`src/rtl/stats_poller.sv`:
```
// Periodic APB statistics poller: sweeps every slave, streams each word out,
// and optionally zeroes the counter words of a slave once its record is sent.
module stats_poller #(
    parameter int NumSlaves = 4,
    parameter int NumWords  = 4,
    parameter int TmrBits   = 24,
    localparam int IdW = (NumSlaves > 1) ? $clog2(NumSlaves) : 1,
    localparam int WW  = (NumWords > 1) ? $clog2(NumWords) : 1
) (
    input  logic                    clk,
    input  logic                    rst_n,
    input  logic                    enable,
    input  logic [TmrBits-1:0]      interval,
    input  logic                    clear_on_read,
    output logic [4:0]              m_paddr,
    output logic [NumSlaves-1:0]    m_psel,
    output logic                    m_penable,
    output logic                    m_pwrite,
    output logic [31:0]             m_pwdata,
    input  logic [NumSlaves-1:0]    m_pready,
    input  logic [32*NumSlaves-1:0] m_prdata,
    output logic                    dout_valid,
    output logic [31:0]             dout_data,
    output logic [IdW-1:0]          dout_id,
    output logic                    dout_eof,
    input  logic                    dout_ready,
    output logic                    busy,
    output logic                    overrun
);

    // state     | meaning
    // IDLE      | waiting for timer expiry
    // RD_SETUP  | APB read setup phase, slave s word w
    // RD_ACCESS | APB read access phase, wait for pready
    // OUT       | present captured word on result stream
    // WR_SETUP  | APB write-zero setup phase (clear_on_read)
    // WR_ACCESS | APB write-zero access phase, wait for pready
    typedef enum logic [2:0] {
        IDLE, RD_SETUP, RD_ACCESS, OUT, WR_SETUP, WR_ACCESS
    } state_t;

    state_t             state_q, state_d;
    logic [IdW-1:0]     s_q, s_d;
    logic [WW-1:0]      w_q, w_d;
    logic [31:0]        data_q, data_d;
    logic               cor_q, cor_d;
    logic [TmrBits-1:0] tmr_q;
    logic               tmr_load_q;
    logic               overrun_q;

    logic               expire;
    logic               sel_ready;
    logic [31:0]        rd_word;
    logic               last_w, last_s, adv;
    logic               setup, access;

    // The timer is reloaded on the first edge after reset so interval is
    // never taken from a value sampled while the block was held in reset.
    assign expire = !tmr_load_q && enable && (tmr_q == '0);

    always_ff @(posedge clk or negedge rst_n) begin
        if (!rst_n) begin
            tmr_q      <= '0;
            tmr_load_q <= 1'b1;
            overrun_q  <= 1'b0;
        end else begin
            if (tmr_load_q || expire) begin
                tmr_q      <= interval;
                tmr_load_q <= 1'b0;
            end else if (enable) begin
                tmr_q <= tmr_q - TmrBits'(1);
            end
            if (expire && state_q != IDLE)
                overrun_q <= 1'b1;
        end
    end

    always_ff @(posedge clk or negedge rst_n) begin
        if (!rst_n) begin
            state_q <= IDLE;
            s_q     <= '0;
            w_q     <= '0;
            data_q  <= '0;
            cor_q   <= 1'b0;
        end else begin
            state_q <= state_d;
            s_q     <= s_d;
            w_q     <= w_d;
            data_q  <= data_d;
            cor_q   <= cor_d;
        end
    end

    assign sel_ready = m_pready[s_q];
    assign rd_word   = m_prdata[int'(s_q)*32 +: 32];
    assign last_w    = (w_q == WW'(NumWords - 1));
    assign last_s    = (s_q == IdW'(NumSlaves - 1));

    always_comb begin
        state_d = state_q;
        s_d     = s_q;
        w_d     = w_q;
        data_d  = data_q;
        cor_d   = cor_q;
        adv     = 1'b0;
        case (state_q)
            IDLE: begin
                if (expire) begin
                    state_d = RD_SETUP;
                    s_d     = '0;
                    w_d     = '0;
                    cor_d   = clear_on_read;
                end
            end
            RD_SETUP: state_d = RD_ACCESS;
            RD_ACCESS: begin
                if (sel_ready) begin
                    data_d  = rd_word;
                    state_d = OUT;
                end
            end
            OUT: begin
                if (dout_ready) begin
                    if (!last_w) begin
                        w_d     = w_q + WW'(1);
                        state_d = RD_SETUP;
                    end else if (cor_q && (NumWords > 1)) begin
                        w_d     = WW'(1);
                        state_d = WR_SETUP;
                    end else begin
                        adv = 1'b1;
                    end
                end
            end
            WR_SETUP: state_d = WR_ACCESS;
            WR_ACCESS: begin
                if (sel_ready) begin
                    if (!last_w) begin
                        w_d     = w_q + WW'(1);
                        state_d = WR_SETUP;
                    end else begin
                        adv = 1'b1;
                    end
                end
            end
            default: state_d = IDLE;
        endcase
        if (adv) begin
            w_d = '0;
            if (!last_s) begin
                s_d     = s_q + IdW'(1);
                state_d = RD_SETUP;
            end else begin
                s_d     = '0;
                state_d = IDLE;
            end
        end
    end

    assign setup  = (state_q == RD_SETUP) || (state_q == WR_SETUP);
    assign access = (state_q == RD_ACCESS) || (state_q == WR_ACCESS);

    assign m_psel     = (setup || access) ? (NumSlaves'(1) << s_q) : '0;
    assign m_penable  = access;
    assign m_pwrite   = (state_q == WR_SETUP) || (state_q == WR_ACCESS);
    assign m_paddr    = (setup || access) ? 5'({w_q, 2'b00}) : 5'd0;
    assign m_pwdata   = 32'd0;
    assign dout_valid = (state_q == OUT);
    assign dout_data  = data_q;
    assign dout_id    = s_q;
    assign dout_eof   = (state_q == OUT) && last_w;
    assign busy       = (state_q != IDLE);
    assign overrun    = overrun_q;

endmodule

```
`config.mk`:
```
export PLATFORM = asap7
export DESIGN_NAME = stats_poller
export DESIGN_NICKNAME = d
export VERILOG_FILES = /design/src/rtl/stats_poller.sv
export SDC_FILE = /design/constraint.sdc
export NUM_CORES = 1
export LEC_CHECK = 0
export ABC_CLOCK_PERIOD_IN_PS = 250
export BUFFER_PORTS_ARGS = -buffer_cell BUFx2_ASAP7_75t_R
export CAP_MARGIN = 20
export CORE_MARGIN = 2.5
export CORE_UTILIZATION = 50
export CORNER = BC
export CTS_BUF_LIST = BUFx4_ASAP7_75t_R
export DETAILED_ROUTE_END_ITERATION = 10
export PLACE_DENSITY_LB_ADDON = 0.3
export REMOVE_ABC_BUFFERS = 1
export SYNTH_ARGS = -nofsm -noshare
export SYNTH_HDL_FRONTEND = slang
export SYNTH_SLANG_ARGS = --single-unit
```
`constraint.sdc`:
```
# times in ps, capacitances in fF
create_clock -name clk -period 250 [get_ports clk]
set_input_delay 50 -clock clk [delete_from_list [all_inputs] [get_ports clk]]
set_output_delay 50 -clock clk [all_outputs]
set_load 1 [all_outputs]
```
* Word-level counts from Yosys, hierarchy flattened
Cells that the tools add are included.
** Operators by class
- Add/sub/neg operators :: 3
- Multipliers :: 0
- Div/mod/pow operators :: 0
- Order comparisons :: 1
- Equality and inequality tests :: 13
- Shifts and indexed selects :: 2
- Multiplexer cells :: 33
- Bitwise operators :: 0
- Reductions and logical operators :: 22
** Operators with widths (number)
- $shiftx A128 B8 Y32 :: 1
- $mux W24 :: 2
- $logic_not A24 Y1 :: 1
- $mux W3 :: 8
- $sub A24 B1 Y24 const B :: 1
- $mux W2 :: 10
- $pmux W3 S6 :: 1
- $ne A3 B3 Y1 const B :: 4
- $reduce_and A6 Y1 :: 2
- $mux W4 :: 2
- $mux W1 :: 7
- $eq A3 B2 Y1 const B :: 2
- $eq A3 B3 Y1 const B :: 2
- $pmux W2 S3 :: 1
- $reduce_and A2 Y1 :: 3
- $reduce_bool A2 Y1 :: 3
- $logic_or A1 B1 Y1 :: 5
- $add A2 B1 Y2 const B :: 2
- $eq A2 B2 Y1 const B :: 2
- $logic_and A1 B1 Y1 :: 4
- $ne A4 B3 Y1 const B :: 1
- $reduce_bool A4 Y1 :: 1
- $shl A1 B2 Y4 const A :: 1
- $eq A3 B1 Y1 const B :: 1
- 7 further kinds :: 7
** Word-level totals
- Bits in registers :: 66
- Bits in latches :: 0
- RAM bits :: 0
- Bits in read-only memories :: 0
- Input bits :: 161
- Output and inout bits :: 81
- Logic and storage cells :: 82
- Memories kept :: 0

* Longest topological paths before layout
Gate-level depths: netlist (run 1).
- Depth after elaboration :: 6
- Gate-level depth with buffers :: 8
- Depth with buffers taken out :: 6

* Worst setup path after synthesis (run 1)
OpenSTA, ideal clock, no wires.
- Kind :: register to register
- From :: register tmr_q[9]
- To :: register tmr_q[12]
- Setup time :: 14.7 ps
- Arrival time :: 205.0 ps
- Required time :: 235.3 ps
- Setup slack :: 30.3 ps
- Stages on the path, launching flop included :: 8
- Buffers on the path :: 1
- Period minus slack after synthesis :: 219.7 ps
- Path through :: DFFASRHQNx1 -> AND5x1 -> AND4x2 -> AO31x2 -> BUFx2 -> AO21x1 -> AO21x1 -> OA21x2
** On the way
- Cells in the longest elaborated chain, start to end :: 4
- Elaborated cells between the ends (all ways) :: 7
- Classes of those cells :: add/sub (1); mux (2); reduce/logical (4)
** RTL lines
- from (decl) :: line 47 : logic [TmrBits-1:0] tmr_q;
- from (signal assigned) :: line 68 : tmr_q <= interval;
- from (signal assigned) :: line 71 : tmr_q <= tmr_q - TmrBits'(1);
- parallel branches: the longest is 4 deep, another holds $sub A24 B1 Y24
Several ways; the timed one is not identified. The select of a mux whose other input is x is not followed.
A chain may end at the register's enable or synchronous reset.

* Worst setup path after layout (run 1)
- From :: register s_q[1] (netlist: dout_id[1])
- To :: register data_q[30] (netlist: dout_data[30])
** On the way
- Cells in the longest elaborated chain, start to end :: 3
- Elaborated cells between the ends (all ways) :: 4
- Classes of those cells :: shift (1); mux (2); reduce/logical (1)
** RTL lines
- from (decl) :: line 43 : logic [IdW-1:0] s_q, s_d;
- from (signal assigned) :: line 81 : s_q <= '0;
- from (signal assigned) :: line 87 : s_q <= s_d;
- parallel branches: the longest is 3 deep, another holds $shiftx A128 B8 Y32
- to (signal assigned) :: line 89 : data_q <= data_d;
- to (decl) :: line 45 : logic [31:0] data_q, data_d;
Several ways; the timed one is not identified. The select of a mux whose other input is x is not followed.

==> summary.md, run 1 <==
| Metric | Value |
|---|---|
| Count of different cell masters after synthesis | 34 |
| Status | finished clean |
| Cell area reported after detailed placement | 95.8 um^2 |
| Crit. End Element | register |
| Asr flop ratio synth | 1.00 |
| Longest Clk Path Bufs | 2 |
| Setup CP Type | register to register |
| WL final | 2180 um |
| Synth warn | 1 |
| Grt ovf | 0 |
| Clock Pin Slew Worst Setup and Hold Paths | 17 ps |
| DRC | 0 |
| Top post-synthesis cells by area | DFFASRHQNx1, OA211x2, NAND2x1 |
| Top cells by count, synth | INVx1, NAND2x1, BUFx2 |
| Initial core utilization | 0.513 |
| CTS tree | built |
| Pre-CTS WS | 26.7 ps |
| Fin crit period | 245 ps |
| Least-Margin Pin Slew | 219 ps |
| RSZ-0062 raised after global routing | yes |
| Setup TNS | 0 ps |
| Full die area | 303 um^2 |
| Max cap viols | 0 |
| DR WL/cell | 2.09 um |
| Chip height | 17.4 um |
| Fraction of layout cells with a size suffix above 1 | 0.381 |
| Final net count | 1,108 |
| Final WS setup | 5.02 ps |
| First-pass GRT wire length | 3260 um |
| Rel. slew slack | 0.314 |
| Global Route Usage Sum | 0.0852 |
| Hold_buf cts | 0 |
| Vias post-DR | 6,698 |
| RR Startpoint | dout_id[1] |
| Fin util | 0.652 |
| Via-to-Cell Ratio | 6.43 |
| Hold crit path type | primary input to asynchronous set/reset pin |
| Final Hold Viols | 0 |
| IO Port Bufs | 206 |
| Reg2reg setup slack | 5 ps |
| Post-DP HPWL | 1790 um |
| Setup Viol. Count Final | 0 |
| CP endpoint | dout_data[30] |
| Design Area, Final | 97.9 um^2 |
| Clock skew | 3.05 ps |
| CTS sink count | 66 |
| ANT cells | 0 |
| Routed Antenna Nets | 0 |
| Reg2reg end | dout_data[30] |
| Most numerous cell in the Yosys netlist | INVx1 |
| Startpoint types | register |
| Routability congestion estimate | 0.541 |
| Register area share after synthesis | 0.324 |
| Avg Inst Size Synth | 0.114 um^2 |
| CTS root buffer | BUFx4 |
| Worst-path fanout max | 90 |
| Io pins | 242 |
| Iter 0 DRT Violations | 197 |
| Largest net degree at the start of global routing | 91 |
| Post-synthesis cell area | 77.1 um^2 |
| CP startpoint | dout_id[1] |
| Core ar. | 150 um^2 |
| Drt pass-1 iters | 4 |
| Syn Inst Count | 674 |
| Crit path DAT | 278 ps |
| Synth top area share | 0.324 |
| Flops & latches, synth | 66 |
| Most used DFF post-synth | DFFASRHQNx1 |
| Fmax | 4080 MHz |
| CTS buffer count | 9 |
| Final worst path period share | 0.980 |
| Area leader, netlist | DFFASRHQNx1 |
| Filler cells | 874 |
| Skew-Pair Late Insertion Delay | 47 ps |
| Vias in the first global route | 6,130 |
| CP Data Required Time | 283 ps |
| Die Width | 17.4 um |
| Leak | 51.7 nW |
| Total power | 1.87 mW |
| Max Slew Vio Count | 0 |
| Rows | 45 |
| Pwr per Cell Area | 19,100 nW/um^2 |
| Worst-case reg-to-reg path depth | 5 |
| P&R area growth vs syn | 27.0% |
| CTS H-tree lvls | 3 |
| Peak supply drop | 6.03 mV |
==> report_power, final <==
group | total (mW) | internal [mW] | switching, mW | leakage, nW
Combinational | 0.951 | 0.483 | 0.468 | 43.0
Clock | 0.248 | 0.103 | 0.145 | 0.957
Sequential | 0.668 | 0.554 | 0.115 | 7.75
Total | 1.87 | 1.14 | 0.728 | 51.7
==> per-stage QoR <==
stage | std cells | hold slack [ps]
CTS | 1036 | 13.7
detailed placement | 1019 | 38.1
finish | 1042 | 13.9
global placement | 1019 | 37.9
global route | 1042 | 12.0
floorplan | 696 | 24.2
==> area by class of cell <==
class                      instances  area [um^2]  share of cell area
multi-input combinational        392         40.2               0.410
tap                               90         2.62              0.0268
clock buffer                      10         1.02              0.0104
sequential                        66         25.0               0.256
timing repair buffer             240         18.3               0.187
tie                              102         4.46              0.0456
clock inverter                     6        0.350             0.00357
inverter                         136         5.95              0.0608
==> sequential cells by signal, indices dropped and copies added (netlist names) <==
| name | cells |
|---|---|
| cor_q | 1 |
| dout_data | 32 |
| dout_id | 2 |
| overrun | 1 |
| state_q | 3 |
| tmr_load_q | 1 |
| tmr_q | 24 |
| w_q | 2 |
==> what timing repair did <==
action                                 CTS  global route
endpoints found under the hold margin    0             0
setup buffers                            1             6
resized for setup                        3             1
setup endpoints to repair                6             8
==> placed cells by master, fill, tap and decap left out, drive strengths merged, types with 2 or more instances in the layout <==
master     Yosys  final
OA211         70     70
OA21          10     10
AO32           2      2
AOI211         2      2
AND3          23     23
AOI21          5      5
TIEHI          1     66
OR2            5      5
OAI21         45     45
AND2          13     13
NAND2         84     84
AND5           6      6
DFFASRHQN     66     66
AO21          32     32
OR4            9      9
NAND3          2      2
NOR2           7      7
BUF           78    250
INV          136    142
OR3           50     50
AND4          10     10
XNOR2          2      2
TIELO          1     36
AOI22          9      9
==> cell families (layout without fill, tap and decap cells) <==
group	count (synthesis)	in the layout	synth area share
buffers and inverters	214	392	0.154
AND/OR/NAND/NOR	209	209	0.247
AO/OA/AOI/OAI	181	181	0.269
flip-flops	66	66	0.324
other	2	102	0.00113
XOR/XNOR	2	2	0.00416
==> how the worst min path moves through the flow <==
stage | slack, ps | depth (start not counted) | start | to
floorplan | 24 | 0 | rst_n | tmr_load_q
global placement | 38 | 1 | dout_data[29] | dout_data[29]
detailed placement | 38 | 1 | dout_data[11] | dout_data[11]
CTS | 14 | 2 | clear_on_read | cor_q
global route | 12 | 1 | rst_n | w_q[1]
finish | 14 | 1 | rst_n | dout_data[0]
==> per-layer routing <==
| metal | track usage | up-vias | wire length (um) |
|---|---|---|---|
| M7 | 0 | - | 0 |
| M6 | 0 | 0 | 0 |
| M5 | 0.0485 | 0 | 186 |
| M4 | 0.0861 | 136 | 475 |
| M3 | 0.140 | 524 | 867 |
| M2 | 0.153 | 3379 | 650 |
| M1 | - | 2659 | - |
==> worst max-delay path: stages, from the launching register on <==
cell and delay [ps]:
DFFASRHQNx1 51, BUFx3 20, BUFx6f 17, OA211x2 49, OR3x1 24, OAI21x1 6
(Power assumes the default switching activity.)
==> inputs of run 2 (changes only) <==
Settings changed: CORE_UTILIZATION 50 to 52, SKIP_CTS_REPAIR_TIMING set to 1.
==> summary.md, run 2 (same netlist as run 1, synthesis figures left out) <==
| Metric | Value |
|---|---|
| Pwr per Cell Area | 19,100 nW/um^2 (+0.34%) |
| Fin crit period | 265 ps (+19.6 ps) |
| DR WL M3 | 879 um (+1.4%) |
| WL final | 2170 um (-0.28%) |
| Final WS setup | -14.6 ps (-19.6 ps) |
| Setup Viol. Count Final | 8 (+8) |
| Reg2reg end | dout_data[8] |
| Via-to-Cell Ratio | 6.57 (+2.1%) |
| DR WL/cell | 2.10 um (+0.30%) |
| IO Port Bufs | 206 (unchanged) |
| Slowest cell on the critical path | DFFASRHQNx1 |
| Final Hold Viols | 0 (unchanged) |
| Routability congestion estimate | 0.561 (+3.6%) |
| Die Width | 17.2 um (-1.4%) |
| Iter 0 DRT Violations | 185 (-6.1%) |
| WHS | 13.4 ps (-0.532 ps) |
| RSZ-0062 raised after global routing | yes |
| Worst-case reg-to-reg path depth | 4 (-1) |
| Violated checks | setup timing |
| Max Slew Vio Count | 0 (unchanged) |
| Reg2reg setup slack | -15 ps (-20 ps) |
| CP delay by family, top | compound AO/OA/AOI/OAI gates |
| Initial core utilization | 0.537 (+0.0234) |
| Chip height | 17.2 um (-1.4%) |
| RR Startpoint | dout_id[1] |
| Crit path DAT | 296 ps (+18 ps) |
| Post-DP HPWL | 1780 um (-0.97%) |
| Least-Margin Pin Slew | 279 ps (+59.9 ps) |
| Full die area | 295 um^2 (-2.7%) |
| Hold crit path type | primary input to asynchronous set/reset pin |
| Rel. slew slack | 0.127 (-0.187) |
| Global Route Usage Sum | 0.0861 (+0.000894) |
| CTS sink count | 66 (unchanged) |
| Fmax | 3780 MHz (-7.4%) |
| First-pass GRT wire length | 3260 um (about the same) |
| Core ar. | 144 um^2 (-4.4%) |
| Worst-path fanout max | 109 (+21%) |
| Drt pass-1 iters | 4 (unchanged) |
| Max FFs per register | 32 (unchanged) |
| CTS tree | built |
| Vias post-DR | 6,802 (+1.6%) |
| CTS buffer count | 9 (unchanged) |
| Largest net degree at the start of global routing | 110 (+21%) |
| Commonest non-fill, non-tap cells in the layout | BUFx2, INVx1, NAND2x1 |
| DRT M2 WL | 654 um (+0.62%) |
| Most common cell after layout, fill and taps aside | BUFx2 |
| Vias in the first global route | 6,112 (-0.29%) |
| P&R area growth vs syn | 26.5% |
| Worst-path cell chain | BUFx6f > OA211x2 > OR3x1 > OAI21x1 |
| Grt ovf | 0 (unchanged) |
| Setup TNS | -79.1 ps (-79.1 ps) |
| Pre-CTS WS | 27.6 ps (+0.929 ps) |
| CTS H-tree lvls | 3 (unchanged) |
| Final worst path period share | 1.06 (+0.0785) |
| Rows | 44 (-2.2%) |
| Status | finished, violations left |
| CP Data Required Time | 282 ps (about the same) |
| Skew-Pair Late Insertion Delay | 47 ps (about the same) |
| Startpoint types | register |
| Peak supply drop | 5.53 mV (-8.3%) |
| DRC | 0 (unchanged) |
| Io pins | 242 (unchanged) |
| Clock skew | 2.78 ps (-0.270 ps) |
| Fraction of layout cells with a size suffix above 1 | 0.379 (-0.00261) |
| Setup CP Type | register to register |
| Crit path buf inv count | 1 (-1) |
| DR WL M4 | 451 um (-5.1%) |
| Final net count | 1,105 (-0.27%) |
| Max stage delay on crit path | 54 ps (+3 ps) |
| Routed Antenna Nets | 0 (unchanged) |
| Leak | 51.3 nW (-0.68%) |
| Max cap viols | 0 (unchanged) |
| CTS root buffer | BUFx4 |
| Crit. End Element | register |
| Longest Clk Path Bufs | 2 (unchanged) |
| Clock Pin Slew Worst Setup and Hold Paths | 16 ps (about the same) |
| ANT cells | 0 (unchanged) |
-- run 2: worst max path at each step --
stage	from	to	slack (ps)	cells after the start
after floorplan	dout_id[1]	dout_data[0]	-388	4
after global placement	tmr_q[16]	tmr_q[7]	29	5
after detailed placement	dout_id[0]	dout_data[30]	28	6
after CTS	state_q[0]	m_psel[3]	-17	5
after global routing	state_q[2]	m_psel[3]	-3	5
final	dout_id[1]	dout_data[8]	-15	4
-- run 2: routing by layer --
layer / vias up / track usage / share of wire
M2: 3471 / 0.154 / 0.30
M5: 4 / 0.0492 / 0.086
M1: 2652 / - / -
M6: 0 / 0 / 0
M4: 150 / 0.0862 / 0.21
M3: 525 / 0.142 / 0.40
M7: - / 0 / 0
-- run 2: worst reg2reg max path, stage by stage (launching register included) --
cell and delay [ps]:
DFFASRHQNx1 54, BUFx6f 27, OA211x2 139, OR3x1 24
OAI21x1 6
-- run 2: area by class of cell --
| cell class | count | area [um^2] |
|---|---|---|
| fill | 876 | 46.2 |
| tap | 88 | 2.57 |
| clock inverter | 6 | 0.350 |
| tie | 102 | 4.46 |
| clock buffer | 9 | 0.919 |
| timing repair buffer | 237 | 18.1 |
| sequential | 66 | 25.0 |
| multi-input combinational | 392 | 40.2 |
| inverter | 136 | 5.95 |
-- run 2: power breakdown --
group          switching [mW]  total [mW]  internal [mW]
Clock                   0.145       0.238         0.0934
Sequential              0.122       0.676          0.553
Combinational           0.465       0.952          0.487
-- run 2: per-stage QoR --
stage	power, mW	utilization	instances	instance area, um^2
finish	1.87	0.679	1036	97.5
global route	1.94	0.679	1036	97.5
CTS	1.84	0.675	1031	97.0
detailed placement	1.61	0.666	1016	95.7
global placement	1.60	0.666	1016	95.7
floorplan	1.32	-	696	75.6
==> inputs of run 3 (changes only) <==
Settings changed: ABC_AREA set to 1, CORE_UTILIZATION 52 to 51.
==> summary.md, run 3 <==
| Metric | Value |
|---|---|
| Startpoint types | register |
| Top post-synthesis cells by area | DFFASRHQNx1, AO21x1, AO221x1 |
| Largest net degree at the start of global routing | 34 (-69%) |
| Rows | 43 (-2.3%) |
| P&R area growth vs syn | 29.7% |
| DRC | 0 (unchanged) |
| Fin util | 0.686 (+0.00716) |
| CTS tree | built |
| Slowest cell on the critical path | DFFASRHQNx1 |
| DR WL/cell | 2.28 um (+8.4%) |
| Fraction of layout cells with a size suffix above 1 | 0.392 (+0.0137) |
| Flops & latches, synth | 66 (unchanged) |
| Fin crit period | 250 ps (-14.7 ps) |
| CP most frequent cell | NOR2x2 |
| CTS buffer count | 9 (unchanged) |
| CTS sink count | 66 (unchanged) |
| Initial core utilization | 0.529 (-0.00809) |
| DR WL M4 | 459 um (+1.8%) |
| Register area share after synthesis | 0.343 (+0.0188) |
| Max cap viols | 0 (unchanged) |
| Most numerous cell in the Yosys netlist | INVx1 |
| IO Port Bufs | 206 (unchanged) |
| Routed Antenna Nets | 0 (unchanged) |
| CTS root buffer | BUFx4 |
| WL final | 2170 um (about the same) |
| Full die area | 287 um^2 (-2.6%) |
| Most common cell after layout, fill and taps aside | BUFx2 |
| Max Slew Vio Count | 0 (unchanged) |
| ANT cells | 0 (unchanged) |
| Iter 0 DRT Violations | 174 (-5.9%) |
| M4 Usage GRT | 0.0867 (+0.000425) |
| DR WL M3 | 926 um (+5.3%) |
| Crit path DAT | 200 ps (-96 ps) |
| First-pass GRT wire length | 3200 um (-1.7%) |
| Cell area reported after detailed placement | 91.3 um^2 (-4.6%) |
| Die Width | 17.0 um (-1.3%) |
| Status | finished clean |
| Global Route Usage Sum | 0.0882 (+0.00210) |
| Area leader, netlist | DFFASRHQNx1 |
| Setup CP Type | register to primary output |
| Chip height | 17.0 um (-1.3%) |
| CP Data Required Time | 200 ps (-82 ps) |
| Avg Inst Size Synth | 0.125 um^2 (+9.7%) |
| GRT M2 Usage | 0.148 (-0.00634) |
| CTS H-tree lvls | 3 (unchanged) |
| Fmax | 4000 MHz (+5.9%) |
| Vias in the first global route | 6,098 (-0.23%) |
| Post-synthesis cell area | 72.9 um^2 (-5.5%) |
| Final Hold Viols | 0 (unchanged) |
| Rel. slew slack | 0.657 (+0.530) |
| Via-to-Cell Ratio | 6.53 (-0.58%) |
| Max stage delay on crit path | 57 ps (+3 ps) |
| Final worst path period share | 0.999 (-0.0589) |
| Post-DP HPWL | 1810 um (+2.0%) |
| Final net count | 1,025 (-7.2%) |
| Routability congestion estimate | 0.562 (+0.21%) |
| Grt ovf | 0 (unchanged) |
| Syn Inst Count | 581 (-14%) |
| Longest Clk Path Bufs | 2 (unchanged) |
| M3 Use GR | 0.159 (+0.0177) |
| Core ar. | 138 um^2 (-4.0%) |
| Register Area | 25.0 um^2 (unchanged) |
| Top cells by count, synth | INVx1, DFFASRHQNx1, AO21x1 |
| Commonest non-fill, non-tap cells in the layout | BUFx2, INVx1, DFFASRHQNx1, TIEHIx1, AO21x1 |
| DRT M2 WL | 599 um (-8.4%) |
| Clock skew | 3.07 ps (+0.295 ps) |
| Hold crit path type | primary input to register |
| Leak | 47.2 nW (-8.0%) |
| Max FFs per register | 32 (unchanged) |
| Worst-path cell chain | NAND2x2 > NOR2x2 > NOR2x2 > AND2x4 > INVx1 > AND2x2 > BUFx2 |
| Skew-Pair Late Insertion Delay | 46 ps (about the same) |
| Most used routing layer | M3 |
| Crit. End Element | primary output |
| Reg2reg setup slack | 12 ps (+26 ps) |
| Asr flop ratio synth | 1.00 (unchanged) |
| Synth warn | 1 (unchanged) |
| Peak supply drop | 7.25 mV (+31%) |
| RSZ-0062 raised after global routing | yes |
| Worst-path fanout max | 4 (-96%) |
| Least-Margin Pin Slew | 110 ps (-170 ps) |
| Pwr per Cell Area | 19,800 nW/um^2 (+3.5%) |
| Setup Viol. Count Final | 0 (-8) |
| Multi-input logic area | 39.0 um^2 (-2.8%) |
| Io pins | 242 (unchanged) |
| Drt pass-1 iters | 6 (+2) |
| Synth top area share | 0.343 (+0.0188) |
| Design Area, Final | 94.6 um^2 (-3.0%) |
| Vias post-DR | 6,234 (-8.4%) |
| Filler cells | 717 (-18%) |
| Most used DFF post-synth | DFFASRHQNx1 |
| Count of different cell masters after synthesis | 33 (-2.9%) |
| Clock Pin Slew Worst Setup and Hold Paths | 16 ps (about the same) |
==> run 3: cell count changes in the layout (fill, tap and decap cells not counted), moves of 30 or more <==
cell	before	now
OA211x2	70	0
OR3x1	50	0
INVx1	136	88
NAND2x1	83	38
AND2x2	13	46
AO21x1	32	65
AO22x1	1	33
AO221x1	1	32
NOR2x1	7	37
==> run 3: layout make-up <==
| cell class | instances | share of cell area |
|---|---|---|
| sequential | 66 | 0.265 |
| multi-input combinational | 357 | 0.413 |
| tie | 102 | 0.0472 |
| inverter | 92 | 0.0432 |
| clock inverter | 3 | 0.00216 |
| clock buffer | 13 | 0.0140 |
| tap | 86 | 0.0265 |
| timing repair buffer | 236 | 0.190 |
==> run 3: metrics by stage <==
step	power, mW	hold WS [ps]	std cells	worst slack (ps)	TNS (ps)
3_5_place_dp	1.54	47.0	926	13.0	0
3_3_place_gp	1.52	46.4	926	16.3	0
6_report	1.87	14.2	955	0.134	0
2_1_floorplan	1.25	24.2	617	-56.8	-2379
5_1_grt	1.94	10.9	955	-4.96	-22.1
4_1_cts	1.81	12.7	942	-28.8	-115
==> run 3: worst max-delay path: cells and delay by family, from the launching register on <==
| family | cells | cell delay (ps) |
|---|---|---|
| buffers and inverters | 2 | 22 |
| DFF | 1 | 57 |
| and+or+nand+nor | 5 | 73 |
==> run 3: worst paths after layout <==
kind / start / to / cells after the start
min: interval[1] / tmr_q[1] / 3
max: state_q[2] / m_psel[2] / 7
max in group asynchronous: rst_n / dout_data[25] / 2
min in group asynchronous: rst_n / tmr_q[4] / 1
min reg2reg: tmr_q[15] / tmr_q[15] / 1
max reg2reg: tmr_q[6] / tmr_q[19] / 9
==> run 3: power breakdown <==
group / switching, mW / total (mW) / internal, mW
clock: 0.141 / 0.269 / 0.128
sequential: 0.0681 / 0.599 / 0.531
combinational: 0.488 / 1.00 / 0.516
total: 0.697 / 1.87 / 1.17
==> run 3: cells by family after synthesis <==
group | Yosys count | share of synthesized area
AOI/OAI and AO/OA | 182 | 0.290
other | 2 | 0.00120
and+or+nand+nor | 164 | 0.216
xor gates and xnor gates | 11 | 0.0242
DFF | 66 | 0.343
buffers and inverters | 156 | 0.126
==> run 3: routing by layer <==
metal | up-vias | share of wire
M2 | 3186 | 0.28
M4 | 153 | 0.21
M3 | 530 | 0.43
M7 | - | 0
M6 | 0 | 0
M5 | 0 | 0.086
M1 | 2365 | -
